<file path="config.mk">
export PLATFORM = ihp-sg13g2
export DESIGN_NAME = max_unpool_stream
export DESIGN_NICKNAME = d
export VERILOG_FILES = /design/src/rtl/cnn_pkg.sv /design/src/rtl/unpool_line_buffer.sv /design/src/rtl/max_unpool_stream.sv
export SDC_FILE = /design/constraint.sdc
export NUM_CORES = 1
export LEC_CHECK = 0
export CORE_AREA = 18 18 134 137
export CTS_CLUSTER_DIAMETER = 60
export DETAILED_ROUTE_END_ITERATION = 8
export DIE_AREA = 0 0 152 155
export DONT_BUFFER_PORTS = 1
export PLACE_DENSITY = 0.59
export SLEW_MARGIN = 20
export SYNTH_ARGS = -nofsm -noshare
export SYNTH_HDL_FRONTEND = slang
export SYNTH_SLANG_ARGS = --single-unit
</file>
<file path="constraint.sdc">
create_clock -name clk -period 1.6 [get_ports clk]
set_input_delay 0.24 -clock clk [delete_from_list [all_inputs] [get_ports clk]]
set_output_delay 0.24 -clock clk [all_outputs]
set_load 0.05 [all_outputs]
</file>
<file path="src/rtl/cnn_pkg.sv">
// Shared types and width helpers for the CNN streaming blocks.
package cnn_pkg;

  typedef enum logic {
    FILL = 1'b0,
    EMIT = 1'b1
  } unpool_state_e;

  localparam int unsigned CNN_DATA_WIDTH  = 8;
  localparam int unsigned CNN_KERNEL_SIZE = 2;

  // Argmax index width for a K x K window.
  function automatic int unsigned idx_width(input int unsigned k);
    return $clog2(k * k);
  endfunction

  // Counter width able to address n items; never narrower than one bit.
  function automatic int unsigned cnt_width(input int unsigned n);
    return (n <= 1) ? 1 : $clog2(n);
  endfunction

  localparam int unsigned CNN_IDX_WIDTH = idx_width(CNN_KERNEL_SIZE);

  // Pooled value paired with its argmax position, at the default geometry.
  typedef struct packed {
    logic [CNN_DATA_WIDTH-1:0] data;
    logic [CNN_IDX_WIDTH-1:0]  idx;
  } pool_entry_t;

endpackage

</file>
<file path="src/rtl/unpool_line_buffer.sv">
// One pooled row of {value, argmax} entries: registered write, combinational read.
module unpool_line_buffer
  import cnn_pkg::*;
#(
  parameter int unsigned DATA_WIDTH = 8,
  parameter int unsigned IDX_WIDTH  = 2,
  parameter int unsigned DEPTH      = 4,
  parameter int unsigned ADDR_WIDTH = cnt_width(DEPTH)
) (
  input  logic                  clk,
  input  logic                  rst_n,
  input  logic                  i_wr_en,
  input  logic [ADDR_WIDTH-1:0] i_wr_addr,
  input  logic [DATA_WIDTH-1:0] i_wr_data,
  input  logic [IDX_WIDTH-1:0]  i_wr_idx,
  input  logic [ADDR_WIDTH-1:0] i_rd_addr,
  output logic [DATA_WIDTH-1:0] o_rd_data,
  output logic [IDX_WIDTH-1:0]  o_rd_idx
);

  typedef struct packed {
    logic [DATA_WIDTH-1:0] data;
    logic [IDX_WIDTH-1:0]  idx;
  } entry_t;

  // Array spans the full address range so every address value is a legal index.
  entry_t r_mem [2**ADDR_WIDTH];

  // Store one entry per accepted pooled pixel.
  always_ff @(posedge clk or negedge rst_n) begin
    if (!rst_n) begin
      for (int unsigned i = 0; i < 2**ADDR_WIDTH; i++) begin
        r_mem[i] <= '0;
      end
    end else if (i_wr_en) begin
      r_mem[i_wr_addr] <= '{data: i_wr_data, idx: i_wr_idx};
    end
  end

  // Asynchronous read of the window currently being expanded.
  always_comb begin
    o_rd_data = r_mem[i_rd_addr].data;
    o_rd_idx  = r_mem[i_rd_addr].idx;
  end

endmodule

</file>
<file path="src/rtl/max_unpool_stream.sv">
// Streaming max-unpool: buffers one pooled row, then expands it into K output rows.
module max_unpool_stream
  import cnn_pkg::*;
#(
  parameter int unsigned DATA_WIDTH  = 8,
  parameter int unsigned KERNEL_SIZE = 2,
  parameter int unsigned IN_WIDTH    = 4,
  parameter int unsigned IN_HEIGHT   = 4,
  parameter int unsigned IDX_WIDTH   = idx_width(KERNEL_SIZE)
) (
  input  logic                  clk,
  input  logic                  rst_n,
  input  logic                  s_valid,
  output logic                  s_ready,
  input  logic [DATA_WIDTH-1:0] s_data,
  input  logic [IDX_WIDTH-1:0]  s_idx,
  output logic                  m_valid,
  input  logic                  m_ready,
  output logic [DATA_WIDTH-1:0] m_data,
  output logic                  m_eol,
  output logic                  m_eof
);

  localparam int unsigned OUT_COLS = IN_WIDTH * KERNEL_SIZE;
  localparam int unsigned FILL_W   = cnt_width(IN_WIDTH);
  localparam int unsigned COL_W    = cnt_width(OUT_COLS);
  localparam int unsigned ROW_W    = cnt_width(KERNEL_SIZE);
  localparam int unsigned PROW_W   = cnt_width(IN_HEIGHT);

  localparam logic [FILL_W-1:0] FILL_LAST = FILL_W'(IN_WIDTH - 1);
  localparam logic [COL_W-1:0]  COL_LAST  = COL_W'(OUT_COLS - 1);
  localparam logic [ROW_W-1:0]  ROW_LAST  = ROW_W'(KERNEL_SIZE - 1);
  localparam logic [PROW_W-1:0] PROW_LAST = PROW_W'(IN_HEIGHT - 1);

  unpool_state_e         r_state, w_state_nxt;
  logic [FILL_W-1:0]     r_fill_cnt;
  logic [COL_W-1:0]      r_out_col, w_nxt_col;
  logic [ROW_W-1:0]      r_out_row, w_nxt_row;
  logic [PROW_W-1:0]     r_pooled_row;
  logic                  r_s_ready, r_m_valid, r_m_eol, r_m_eof;
  logic [DATA_WIDTH-1:0] r_m_data;

  logic                  w_in_fire, w_out_fire, w_fill_done, w_emit_done, w_load;
  logic [FILL_W-1:0]     w_rd_addr;
  logic [DATA_WIDTH-1:0] w_buf_data, w_rd_data, w_pix;
  logic [IDX_WIDTH-1:0]  w_buf_idx, w_rd_idx;
  logic [31:0]           w_col32, w_pos32;

  unpool_line_buffer #(
    .DATA_WIDTH (DATA_WIDTH),
    .IDX_WIDTH  (IDX_WIDTH),
    .DEPTH      (IN_WIDTH),
    .ADDR_WIDTH (FILL_W)
  ) u_line_buffer (
    .clk       (clk),
    .rst_n     (rst_n),
    .i_wr_en   (w_in_fire),
    .i_wr_addr (r_fill_cnt),
    .i_wr_data (s_data),
    .i_wr_idx  (s_idx),
    .i_rd_addr (w_rd_addr),
    .o_rd_data (w_buf_data),
    .o_rd_idx  (w_buf_idx)
  );

  // Handshake events and FILL/EMIT next-state decision.
  always_comb begin
    w_in_fire   = s_valid && r_s_ready;
    w_out_fire  = r_m_valid && m_ready;
    w_fill_done = w_in_fire && (r_fill_cnt == FILL_LAST);
    w_emit_done = w_out_fire && (r_out_row == ROW_LAST) && (r_out_col == COL_LAST);
    w_load      = w_fill_done || (w_out_fire && !w_emit_done);
    w_state_nxt = r_state;
    case (r_state)
      FILL:    if (w_fill_done) w_state_nxt = EMIT;
      EMIT:    if (w_emit_done) w_state_nxt = FILL;
      default: w_state_nxt = FILL;
    endcase
  end

  // Position of the pixel to load into the output register next.
  always_comb begin
    w_nxt_row = r_out_row;
    w_nxt_col = r_out_col;
    if (r_state == FILL) begin
      w_nxt_row = '0;
      w_nxt_col = '0;
    end else if (r_out_col == COL_LAST) begin
      w_nxt_col = '0;
      w_nxt_row = r_out_row + 1'b1;
    end else begin
      w_nxt_col = r_out_col + 1'b1;
    end
    w_col32   = 32'(w_nxt_col);
    w_rd_addr = FILL_W'(w_col32 / KERNEL_SIZE);
    w_pos32   = 32'(w_nxt_row) * KERNEL_SIZE + (w_col32 % KERNEL_SIZE);
  end

  // Pixel value; the first pixel is loaded on the same edge that writes the last
  // entry, so a write to the addressed entry is forwarded straight through.
  always_comb begin
    w_rd_data = w_buf_data;
    w_rd_idx  = w_buf_idx;
    if (w_in_fire && (r_fill_cnt == w_rd_addr)) begin
      w_rd_data = s_data;
      w_rd_idx  = s_idx;
    end
    w_pix = (32'(w_rd_idx) == w_pos32) ? w_rd_data : '0;
  end

  // FSM state register.
  always_ff @(posedge clk or negedge rst_n) begin
    if (!rst_n) r_state <= FILL;
    else        r_state <= w_state_nxt;
  end

  // Input ready, fill counter and output position counters.
  always_ff @(posedge clk or negedge rst_n) begin
    if (!rst_n) begin
      r_s_ready    <= 1'b0;
      r_fill_cnt   <= '0;
      r_out_row    <= '0;
      r_out_col    <= '0;
      r_pooled_row <= '0;
    end else begin
      r_s_ready <= (w_state_nxt == FILL);
      if (w_in_fire) r_fill_cnt <= w_fill_done ? '0 : r_fill_cnt + 1'b1;
      if (w_load) begin
        r_out_row <= w_nxt_row;
        r_out_col <= w_nxt_col;
      end else if (w_emit_done) begin
        r_out_row    <= '0;
        r_out_col    <= '0;
        r_pooled_row <= (r_pooled_row == PROW_LAST) ? '0 : r_pooled_row + 1'b1;
      end
    end
  end

  // Registered output beat; holds while the downstream stalls.
  always_ff @(posedge clk or negedge rst_n) begin
    if (!rst_n) begin
      r_m_valid <= 1'b0;
      r_m_data  <= '0;
      r_m_eol   <= 1'b0;
      r_m_eof   <= 1'b0;
    end else if (w_load) begin
      r_m_valid <= 1'b1;
      r_m_data  <= w_pix;
      r_m_eol   <= (w_nxt_col == COL_LAST);
      r_m_eof   <= (w_nxt_col == COL_LAST) && (w_nxt_row == ROW_LAST) &&
                   (r_pooled_row == PROW_LAST);
    end else if (w_emit_done) begin
      r_m_valid <= 1'b0;
      r_m_data  <= '0;
      r_m_eol   <= 1'b0;
      r_m_eof   <= 1'b0;
    end
  end

  assign s_ready = r_s_ready;
  assign m_valid = r_m_valid;
  assign m_data  = r_m_data;
  assign m_eol   = r_m_eol;
  assign m_eof   = r_m_eof;

endmodule

</file>
Word-level counts from Yosys, hierarchy flattened
Cells that the tools add are included.

Register bits: 61. Output and inout port bits: 12. Logic and storage cells: 78.

Add/subtract/negate cells: 5. Order comparisons: 3. Equal/unequal tests: 6. Muxes and demuxes: 27. Bitwise operators: 5. Reduce and logical (&&, ||, !) cells: 14.

Operators by type and width (count): bitwise mux 40 bit (1); 2-to-1 mux 8 bit (4); 2-to-1 mux 10 bit (3); binary-select mux 10 bit (select 2 bit) (1); demux 10 bit (select 2 bit) (1); 2-to-1 mux 3 bit (4); logical AND 1 bit (10); 2-to-1 mux 1 bit (9); == test 3 bit (second input constant) (2); >= comparator 3 bit (second input constant) (2); 2-to-1 mux 2 bit (3); inverter 2 -> 3 bit (2); adder 2 x 1 -> 2 bit (second input constant) (2); == test 2 bit (second input constant) (2); adder 2 x 1 -> 3 bit (1); adder 3 x 1 -> 3 bit (second input constant) (1); == test 2 x 3 -> 1 bit (1); less-than comparator 3 x 1 -> 1 bit (second input constant) (1); inverter 1 bit (3); == test 2 bit (1); one-hot mux 1 bit (2 select lines) (1); AND reduction 2 bit (1); nonzero test 2 bit (1); adder 1 bit (second input constant) (1); 2 further kinds (2).

Depth between registers and ports, before layout
Gate-level depths: netlist of the first run.

Word-level depth: 11. Gate-level depth with buffers: 10.

By module
From an unflattened synthesis of the first run, not the netlist that was laid out.

Cells, all modules: 229. Area total of the unflattened synthesis: 5310.7 µm².

By module, submodules not included: unpool_line_buffer (times used 1, cells each 102, area each 3240.5 µm², sequential area each 1959.6 µm²); max_unpool_stream (times used 1, cells each 127, area each 2070.2 µm², sequential area each 1028.8 µm²).

Least setup slack after synthesis of the first run
No wires, ideal clock.

Path kind: register -> register. Start point: register r_out_col[0]. End point: register r_m_data[7] (netlist: m_data[7]). Library setup time: 0.117 ns. Data arrival time: 1.281 ns. Data required time: 1.483 ns. Setup slack: 0.203 ns. Cell stages (with the launch flop): 11. Buffers on the path: 3. Clock period less this slack: 1.397 ns. Path through: dfrbpq_1 > nand2_2 > mux2_1 > buf_4 > buf_16 > xnor2_1 > nor3_1 > or3_1 > a221oi_1 > buf_2 > a21o_1.

Longest elaborated chain between the ends: 11. Elaborated cells on any way between the ends: 23. Those cells by class: add/sub: 2; eq/ne: 3; mux: 11; bitwise: 1; reduce/logical: 6.

RTL lines: start: declaration (RTL line max_unpool_stream.sv:37) `logic [COL_W-1:0] r_out_col, w_nxt_col;`; start signal: assignment (RTL line max_unpool_stream.sv:130) `r_out_col <= w_nxt_col;`; adder 3 x 1 -> 3 bit or == test 3 bit (tied branches) (RTL line max_unpool_stream.sv:92, max_unpool_stream.sv:71, max_unpool_stream.sv:88); 2-to-1 mux 3 bit (RTL line max_unpool_stream.sv:88) `end else if (r_out_col == COL_LAST) begin`; 2-to-1 mux 3 bit (RTL line max_unpool_stream.sv:85) `if (r_state == FILL) begin`; inverter 2 -> 3 bit (implied by the code) (RTL line unpool_line_buffer.sv:42, unpool_line_buffer.sv:43); binary-select mux 10 bit (select 2 bit) (RTL line unpool_line_buffer.sv:42, unpool_line_buffer.sv:43); 2-to-1 mux 10 bit (implied by the code) (2 in series) (RTL line unpool_line_buffer.sv:43) `o_rd_idx = r_mem[i_rd_addr].idx;`; 2-to-1 mux 2 bit (RTL line max_unpool_stream.sv:104) `if (w_in_fire && (r_fill_cnt == w_rd_addr)) begin`; == test 2 x 3 -> 1 bit (RTL line max_unpool_stream.sv:108) `w_pix = (32'(w_rd_idx) == w_pos32) ? w_rd_data : '0;`; 2-to-1 mux 8 bit (RTL line max_unpool_stream.sv:108); 2-to-1 mux 8 bit (RTL line max_unpool_stream.sv:146) `end else if (w_load) begin`; end signal: assignment (RTL line max_unpool_stream.sv:148) `r_m_data <= w_pix;`; end: declaration (RTL line max_unpool_stream.sv:41) `logic [DATA_WIDTH-1:0] r_m_data;`.

Parallel ways exist; a longest one is shown, timed or not. The select of a mux whose other input is x is not followed. A chain may end at the register's enable or synchronous reset.

Final worst setup path of the first run
Start point: register r_out_col[2]. End point: register r_m_data[5] (netlist: m_data[5]).

Same word-level chain as after synthesis.

==> results of run 1 <==
==> power by group through the flow <==
stage | logic, W | registers [W] | clock network [W]
floorplan | 0.00136 | 0.00322 | 0
global placement | 0.00157 | 0.00325 | 0
detailed placement | 0.00158 | 0.00325 | 0
CTS | 0.00159 | 0.00324 | 0.00118
global route | 0.00175 | 0.00330 | 0.00126
finish | 0.00160 | 0.00324 | 0.00117
==> Yosys cell counts <==
cell	count	share of area
nand3_1	4	0.0069
nor2_1	6	0.0083
or3_1	1	0.0024
or2_1	1	0.0017
nor2b_1	2	0.0035
buf_16	1	0.0087
o21ai_1	8	0.014
a21oi_1	1	0.0017
mux2_1	47	0.16
buf_1	6	0.0083
a21o_1	13	0.032
nand2_2	1	0.0021
a221oi_1	1	0.0028
and3_1	1	0.0024
xnor2_1	5	0.014
nand2b_1	3	0.0052
nand2_1	19	0.026
buf_4	1	0.0028
mux4_1	10	0.073
dfrbpq_1	61	0.57
buf_2	4	0.0069
inv_1	8	0.0083
nand4_1	2	0.0042
nor3_1	1	0.0017
and2_1	11	0.019
xor2_1	3	0.0083
==> worst max-delay path by stage <==
stage | startpoint | to | cells past startpoint
final | r_out_col[2] | m_data[5] | 8
after global routing | r_out_col[2] | m_data[1] | 8
after floorplan | r_out_col[0] | m_data[7] | 10
after detailed placement | r_out_col[0] | m_data[5] | 8
after CTS | r_out_col[0] | m_data[5] | 6
after global placement | r_out_col[1] | m_data[4] | 9
==> layout make-up <==
cell class              count  area, um^2  area share
repair buffers             21       177.8     0.03132
inverters                   8       43.55    0.007670
multi-input cells         140        2056      0.3621
clock buffers              17       391.9     0.06903
flip-flops and latches     61        2992      0.5270
clock inverters             3       16.33    0.002876
==> metal layers <==
metal   share of wire  global-route usage
Metal5              0                   0
Metal4          0.012                   0
Metal3           0.47             0.08294
Metal2           0.52              0.1251
==> cell families (layout without fill, tap and decap cells) <==
kind of cell              count (synthesis)  in the layout  share of synthesized area
DFF                                      61             61                     0.5723
muxes                                    57             57                     0.2363
and+or+nand+nor                          52             52                    0.08409
AOI/OAI and AO/OA                        23             23                    0.05003
buffers and inverters                    20             49                    0.03509
xor gates and xnor gates                  8              8                    0.02224
==> stage by stage <==
step | cell area [um^2] | worst slack [ns]
4_1_cts | 5654 | 0.01322
6_report | 5677 | 0.1210
3_3_place_gp | 5227 | 0.008012
3_5_place_dp | 5227 | -0.02306
2_1_floorplan | 5222 | 0.2029
5_1_grt | 5677 | 0.01456
==> flip-flops by register name (all words and copies together), names as in the netlist <==
name                 flops
m_data                   8
m_eof                    1
m_eol                    1
m_valid                  1
r_fill_cnt               2
r_out_col                3
r_out_row                1
r_pooled_row             2
r_state                  1
s_ready                  1
u_line_buffer.r_mem     40
==> repair_timing <==
item | in CTS | in global routing
hold buffers | 1 | 0
pin swaps | 0 | 2
setup endpoints to repair | 8 | 8
resized for setup | 1 | 6
setup buffers | 0 | 1
endpoints found under the hold margin | 2 | 0
==> impl_results.md, run 1 <==
* Status: complete, but fails checks
* Failing checks: fanout limit
* Number of tapcells at 0
* Share of post-route cells with drive strength above 1 at 0.1000
* Post-route ant nets at 0
* Worst slew margin at 0.8497
* Final clock skew at 0.004594 ns
* TritonRoute pass-1 iters at 4
* Data required, critical path at approximately 1.8 ns
* Post-synthesis cell area at 5222 um^2
* Largest net degree at the start of global routing at 62
* Clk pin slew, worst setup/hold paths at 0.03 ns
* Max_cap viols at 0
* RSZ-0062 raised after global routing: no
* Detailed placement HPWL at between 5000 and 6000 um
* CTS tree: done
* Wire length on Metal4 at 94 um
* Starting Density at 0.3852
* H-tree depth at 4
* Worst setup SP type: flop
* Fmax at 676.1 MHz
* R2R Path Start: r_out_col[2]
* Fillers at roughly 800
* GP Congestion at 0.4619
* Root buffer cell: buf_4
* Period minus WS final at 1.479 ns
* Die width at 152 um
* Sw power at 0.001324 W
* CP max stage delay at 0.23 ns
* R2R setup slack at 0.12 ns
* 1st-iter DRT viols at 57
* Distinct cells, synth at 26
* Register area share after synthesis at 0.5723
* Synthesized instance count at 221
* Syn. warnings at 1
* Core area at 13560 um^2
* CP top delay family: multiplexers
* Pwr Total at 0.006009 W
* Cells along the critical path: nand2b_1, mux2_2, mux4_1, a21oi_1, or3_1, a221oi_1, buf_4, a21o_1
* Clk pwr share at 0.195
* Via Count at 1705
* Chip height at 155 um
* Clk sinks at 61
* PD cells at 1058 nW/um^2
* Ant. Diodes at 0
* Net Sw Frac at 0.2203
* IO Pins at 26
* Power Internal at 0.004684 W
* Finish-stage setup viols at 0
* Port buffer count at 0
* Crit. End Element: flop
* Worst Tran Pin Value at 0.3770 ns
* Most common cell after layout, fill and taps aside: dfrbpq_1
* Final count of pins violating max slew at 0
* R2R cell count at 8
* Avg Inst Size Synth at 23.63 um^2
* Nets at 263
* Logic pwr share at 0.266
* Post-synthesis register bit count at 61
* CP max FO at 8
* Worst R2R End: m_data[5]
* Total wire length at 7992 um
* Hold Slack at 0.01214 ns
* Static Leak at roughly 530 nW
* Row Count at 31
* Setup TNS at 0 ns
* Grt ovf at 0
* Syn nets at between 200 and 250
* Tot GR Track Use at 0.05065
* Hold Vio Cnt, Final at 0
* Total die area at about 24000 um^2
* Antenna violations before repair at 0
* Global-route wire length before repair at 12800 um
* Worst skew pair latency at 0.33 ns
* Slowest CP cell: mux4_1
* Kind of critical path: flop to flop
* DRC viols at 0
* WP data arrival at 1.69 ns
* Finished Layout Cells at 250
* Worst IR Drop VDD at 5.995 mV
* Wire length on Metal3 at 3761 um
* Cts bufs inserted at 17
* Final Cycle Share at 0.9244
* DRT Metal2 WL at 4135 um
* CTS Buffer Depth at 2
* Vias in the first global route at 1874
* Area grow syn2layout at 8.721%
* Reg power frac at 0.539
* Max-fanout violation count at 1
* Routed WL per cell at 31.97 um
* Post-route core utilization at 0.4188
* Most frequent cells in the layout: dfrbpq_1, mux2_1, nand2_1
* Placed Instances at 228
* Crit path buf inv count at 1
* Worst Hold Class: input pin to async pin
* Vias per cell at 6.820
(Power assumes the default switching activity.)
==> run 2: changes to the inputs <==
- BUFFER_PORTS_ARGS: default -> -buffer_cell sg13g2_buf_2
- DONT_BUFFER_PORTS: 1 -> default
- PLACE_DENSITY: 0.59 -> 0.62
==> impl_results.md, run 2 (synthesized netlist as in run 1, its figures left out) <==
* CP max stage delay at 0.21 ns (-0.02 ns)
* Clk sinks at 61 (unchanged)
* Status: complete, but fails checks
* Max FFs per register at 40 (unchanged)
* Pwr Total at 0.006115 W (+1.8%)
* CP max FO at 8 (unchanged)
* Worst IR Drop VDD at 8.810 mV (+47%)
* H-tree depth at 4 (unchanged)
* TritonRoute pass-1 iters at 4 (unchanged)
* Worst Hold Class: input pin to async pin
* R2R cell count at 8 (unchanged)
* Worst R2R End: m_data[0]
* Max_cap viols at 0 (unchanged)
* Detailed placement HPWL at 6237 um (+12%)
* Failing checks: fanout limit
* Fmax at 669.2 MHz (-1.0%)
* Post-route ant nets at 0 (unchanged)
* Grt ovf at 0 (unchanged)
* Setup TNS at 0 ns (unchanged)
* DRC viols at 0 (unchanged)
* CTS tree: done
* Share of post-route cells with drive strength above 1 at 0.1736 (+0.07361)
* Tot GR Track Use at 0.05247 (+0.001818)
* Cells along the critical path: nand2_2, mux2_2, xor2_1, a21oi_1, or3_1, a221oi_1, buf_4, a21o_1
* Vias in the first global route at 2007 (+7.1%)
* Row Count at 31 (unchanged)
* Root buffer cell: buf_4
* Core area at 13560 um^2 (unchanged)
* CTS Hold Bufs at 0 (-1)
* Final count of pins violating max slew at 0 (unchanged)
* Final clock skew at 0.008293 ns (+0.003699 ns)
* WP data arrival at 1.71 ns (+0.02 ns)
* Area grow syn2layout at 14.70%
* Routed WL per cell at 28.62 um (-10%)
* Via Count at 1785 (+4.7%)
* Hold Vio Cnt, Final at 0 (unchanged)
* Total wire length at 8242 um (+3.1%)
* Worst Tran Pin Value at 0.2262 ns (-0.1507 ns)
* Static Leak at 513.0 nW (-2.8%)
* Port buffer count at 25 (+25)
* Setup WS post-layout at 0.1056 ns (-0.01544 ns)
* Ant. Diodes at 0 (unchanged)
* GP Congestion at 0.4569 (-1.1%)
* Die width at 152 um (unchanged)
* Vias per cell at 6.198 (-9.1%)
* Antenna violations before repair at 0 (unchanged)
* Period minus WS final at 1.494 ns (+0.01544 ns)
* Global-route wire length before repair at 13280 um (+3.8%)
* Slowest CP cell: dfrbpq_1
* Total die area at 23560 um^2 (unchanged)
* Crit. End Element: flop
* Finished Layout Cells at 288 (+15%)
* Placed Instances at 266 (+17%)
* CTS Buffer Depth at 2 (unchanged)
* Largest net degree at the start of global routing at 17 (-73%)
* Cts bufs inserted at 17 (unchanged)
* Chip height at 155 um (unchanged)
* Starting Density at 0.3852 (unchanged)
* Fillers at 781 (-2.1%)
* Kind of critical path: flop to flop
* 1st-iter DRT viols at 120 (+110%)
* R2R Path Start: r_out_col[1]
* IO Pins at 26 (unchanged)
* Max-fanout violation count at 1 (unchanged)
* Worst slew margin at 0.9098 (+0.06012)
* Post-route core utilization at 0.4418 (+0.02302)
* Clk pin slew, worst setup/hold paths at 0.03 ns (about the same)
* Data required, critical path at 1.82 ns (about the same)
* Finish-stage setup viols at 0 (unchanged)
* Number of tapcells at 0 (unchanged)
* Nets at 301 (+14%)
* Final Cycle Share at 0.9340 (+0.009648)
* Worst setup SP type: flop
* R2R setup slack at 0.11 ns (-0.02 ns)
* Dpl ws at 0.04876 ns (+0.07181 ns)
* Worst skew pair latency at 0.34 ns (about the same)
* Register with the most flip-flops: u_line_buffer.r_mem
* Most frequent cells in the layout: dfrbpq_1, mux2_1, buf_1
* Most common cell after layout, fill and taps aside: dfrbpq_1
* PD cells at 1021 nW/um^2 (-3.5%)
-- run 2: cell types whose count changed in the layout (fill, tap and decap cells not counted) --
cell | previous run | this run
dfrbpq_2 | 2 | 1
dfrbpq_1 | 59 | 60
buf_2 | 1 | 27
dlygate4sd3_1 | 1 | 0
buf_1 | 17 | 30
-- run 2: worst max-delay path, delay by kind of cell, from the launching register on --
kind	cells	cell delay, ns
AO/OA/AOI/OAI	3	0.40
AND/OR/NAND/NOR	2	0.21
flip-flops	1	0.21
multiplexers	1	0.21
XOR/XNOR	1	0.18
buffers and inverters	1	0.17
-- run 2: final cells by class --
cell class | count | area, um^2 | area share
Clock buffer | 17 | 391.9 | 0.06543
Inverter | 8 | 43.55 | 0.007271
Clock inverter | 3 | 16.33 | 0.002726
Multi-Input combinational cell | 140 | 2056 | 0.3432
Timing Repair Buffer | 59 | 491.7 | 0.08210
Sequential cell | 61 | 2990 | 0.4992
-- run 2: metrics by stage --
step	area, um^2	hold WS, ns
2_1_floorplan	5222	0.2605
3_3_place_gp	5548	0.2715
3_5_place_dp	5548	0.2793
4_1_cts	5957	0.08086
5_1_grt	5989	0.08379
6_report	5989	0.09051
-- run 2: where the power goes --
| part | total [W] | switching [W] | internal [W] |
|---|---|---|---|
| clock network | 0.00118 | 0.000424 | 0.000758 |
| logic | 0.00176 | 0.000725 | 0.00103 |
| registers | 0.00318 | 0.000231 | 0.00295 |
-- run 2: worst max path at each step --
stage / startpoint / endpoint / slack, ns / cells after the start
3_5_place_dp: r_out_col[0] / m_data[0] / 0.05 / 8
6_report: r_out_col[1] / m_data[0] / 0.11 / 8
5_1_grt: r_out_col[2] / m_data[0] / -0.03 / 8
3_3_place_gp: r_out_col[0] / m_data[7] / 0.06 / 8
4_1_cts: r_out_col[0] / m_data[7] / 0.03 / 8
2_1_floorplan: r_out_col[0] / m_data[7] / 0.20 / 10
-- run 2: repair_timing --
item,CTS,global route
setup buffers,0,2
setup endpoints to repair,0,8
gates resized for setup,0,5
-- run 2: metal layers --
| metal | global-route usage | routed length (um) |
|---|---|---|
| Metal2 | 0.1405 | 4742 |
| Metal3 | 0.07781 | 3454 |
| Metal4 | 0 | 46 |
| Metal5 | 0 | 0 |
==> run 3: changes to the inputs <==
- CELL_PAD_IN_SITES_DETAIL_PLACEMENT: default -> 1
- CELL_PAD_IN_SITES_GLOBAL_PLACEMENT: default -> 2
- PLACE_DENSITY: 0.62 -> 0.78
==> impl_results.md, run 3 (synthesized netlist as in run 1, its figures left out) <==
* Status: complete, but fails checks
* Failing checks: fanout limit
* DRT Metal2 WL at 5109 um (+7.7%)
* Max_cap viols at 0 (unchanged)
* Area grow syn2layout at 13.97%
* Vias per cell at 6.486 (+4.6%)
* Grt ovf at 0 (unchanged)
* Cts bufs inserted at 17 (unchanged)
* R2R cell count at 8 (unchanged)
* CTS Hold Bufs at 0 (unchanged)
* Post-route ant nets at 0 (unchanged)
* Finished Layout Cells at 282 (-2.1%)
* Total die area at 23560 um^2 (unchanged)
* Period minus WS final at 1.502 ns (+0.007598 ns)
* R2R setup slack at 0.1 ns (about the same)
* Nets at 295 (-2.0%)
* Kind of critical path: flop to flop
* Final count of pins violating max slew at 0 (unchanged)
* Clk pwr share at 0.194 (about the same)
* Antenna violations before repair at 0 (unchanged)
* WP data arrival at 1.72 ns (about the same)
* Register with the most flip-flops: u_line_buffer.r_mem
* Detailed placement HPWL at 6583 um (+5.5%)
* Cells along the critical path: nand2_2, mux2_2, mux4_1, o21ai_1, nand3_1, a221oi_1, buf_4, a21o_1
* Finished Cell Area at 5951 um^2 (-0.64%)
* Root buffer cell: buf_4
* Wire length on Metal4 at 32 um (-30%)
* Vias in the first global route at 2051 (+2.2%)
* Largest net degree at the start of global routing at 17 (unchanged)
* Clk sinks at 61 (unchanged)
* 1st-iter DRT viols at 77 (-36%)
* Number of tapcells at 0 (unchanged)
* Row Count at 31 (unchanged)
* Final clock skew at 0.003857 ns (-0.004436 ns)
* Reg power frac at 0.516 (-0.004)
* Finish-stage setup viols at 0 (unchanged)
* CP max stage delay at 0.25 ns (+0.04 ns)
* Core area at 13560 um^2 (unchanged)
* Hold Vio Cnt, Final at 0 (unchanged)
* Max-fanout violation count at 1 (unchanged)
* Via Count at 1829 (+2.5%)
* Post-CTS Setup Bufs at 0 (unchanged)
* Cell count of the worst hold path at 3
* Most frequent cells in the layout: dfrbpq_1, mux2_1, buf_2
* TritonRoute pass-1 iters at 4 (unchanged)
* Fillers at 868 (+11%)
* Total wire length at 9201 um (+12%)
* Port buffer count at 25 (unchanged)
* Starting Density at 0.3852 (unchanged)
* Logic pwr share at 0.290 (+0.003)
* Net Sw Frac at 0.2334 (+0.007585)
* CTS tree: done
* Fmax at 665.8 MHz (-0.51%)
* Chip height at 155 um (unchanged)
* DRC viols at 0 (unchanged)
* H-tree depth at 4 (unchanged)
* Worst Hold Class: input pin to flop
* Worst skew pair latency at 0.33 ns (about the same)
* Wire length on Metal3 at 4059 um (+18%)
* CTS Buffer Depth at 2 (unchanged)
* Worst Tran Pin Value at 0.3938 ns (+0.1676 ns)
* GP Congestion at 0.4558 (-0.24%)
* Global-route wire length before repair at 14380 um (+8.2%)
* Final Cycle Share at 0.9388 (+0.004749)
* Clk pin slew, worst setup/hold paths at 0.03 ns (about the same)
* IO Pins at 26 (unchanged)
* Placed Instances at 262 (-1.5%)
* Hold Slack at 0.08640 ns (-0.004110 ns)
* CP max FO at 8 (unchanged)
* Share of post-route cells with drive strength above 1 at 0.1915 (+0.01788)
* Worst setup SP type: flop
* Sw power at 0.001437 W (+4.1%)
* Tot GR Track Use at 0.05708 (+0.004608)
* Slowest CP cell: mux4_1
* Data required, critical path at 1.82 ns (about the same)
* Crit. End Element: flop
* Worst slew margin at 0.8429 (-0.06683)
* Ant. Diodes at 0 (unchanged)
* PD cells at 1035 nW/um^2 (+1.4%)
* RSZ-0062 raised after global routing: yes
* Most common cell after layout, fill and taps aside: dfrbpq_1
* Static Leak at 491.2 nW (-4.3%)
* Worst IR Drop VDD at 10.30 mV (+17%)
* Placed Area at 5521 um^2 (-0.49%)
* Routed WL per cell at 32.63 um (+14%)
* Max FFs per register at 40 (unchanged)
* Power Internal at 0.004721 W (-0.27%)
* Die width at 152 um (unchanged)
## run 3: path summary, 6_finish.rpt
path	start	endpoint
max in group asynchronous	rst_n	u_line_buffer.r_mem[13]
hold reg to reg	m_eof	m_eof
setup / recovery	r_out_col[1]	m_data[4]
setup reg to reg	r_out_col[1]	m_data[4]
min in group asynchronous	rst_n	u_line_buffer.r_mem[30]
hold / removal	s_idx[0]	u_line_buffer.r_mem[30]
## run 3: timing repair
item | 4_1_cts | 5_1_grt
gates cloned | 0 | 0
setup endpoints to repair | 8 | 8
pin swaps | 0 | 5
resized for setup | 1 | 6
## run 3: layout make-up
class	instances	area [um^2]	share of cell area
clock buffer	17	391.9	0.06585
clock inverter	3	16.33	0.002744
inverter	8	43.55	0.007317
multi-input combinational	140	2061	0.3463
sequential	61	2994	0.5030
timing repair buffer	53	444.5	0.07470
## run 3: worst max-delay path: cells and delay by family (launching register included)
family,cells,cell delay (ns)
simple gates,2,0.18
flops,1,0.21
buf+inv,1,0.17
compound gates,3,0.36
mux,2,0.46
## run 3: metrics by stage
stage | setup TNS, ns | power (W) | utilization | setup slack (ns)
finish | 0 | 0.006158 | 0.4390 | 0.09799
CTS | 0 | 0.006184 | 0.4376 | 0.02141
detailed placement | 0 | 0.004970 | 0.4073 | 0.004148
floorplan | 0 | 0.004582 | - | 0.2029
global route | -0.006005 | 0.006461 | 0.4390 | -0.006005
global placement | 0 | 0.004897 | 0.4073 | 0.03521
## run 3: per-layer routing
| metal | track usage | share of wire |
|---|---|---|
| Metal5 | 0 | 0 |
| Metal4 | 0 | 0.0035 |
| Metal3 | 0.08719 | 0.44 |
| Metal2 | 0.1494 | 0.56 |
## run 3: power by group through the flow
stage	Clock [W]	Sequential [W]	Combinational (W)
detailed placement	0	0.00320	0.00177
floorplan	0	0.00322	0.00136
global route	0.00128	0.00323	0.00195
finish	0.00119	0.00318	0.00179
CTS	0.00122	0.00318	0.00178
global placement	0	0.00318	0.00172
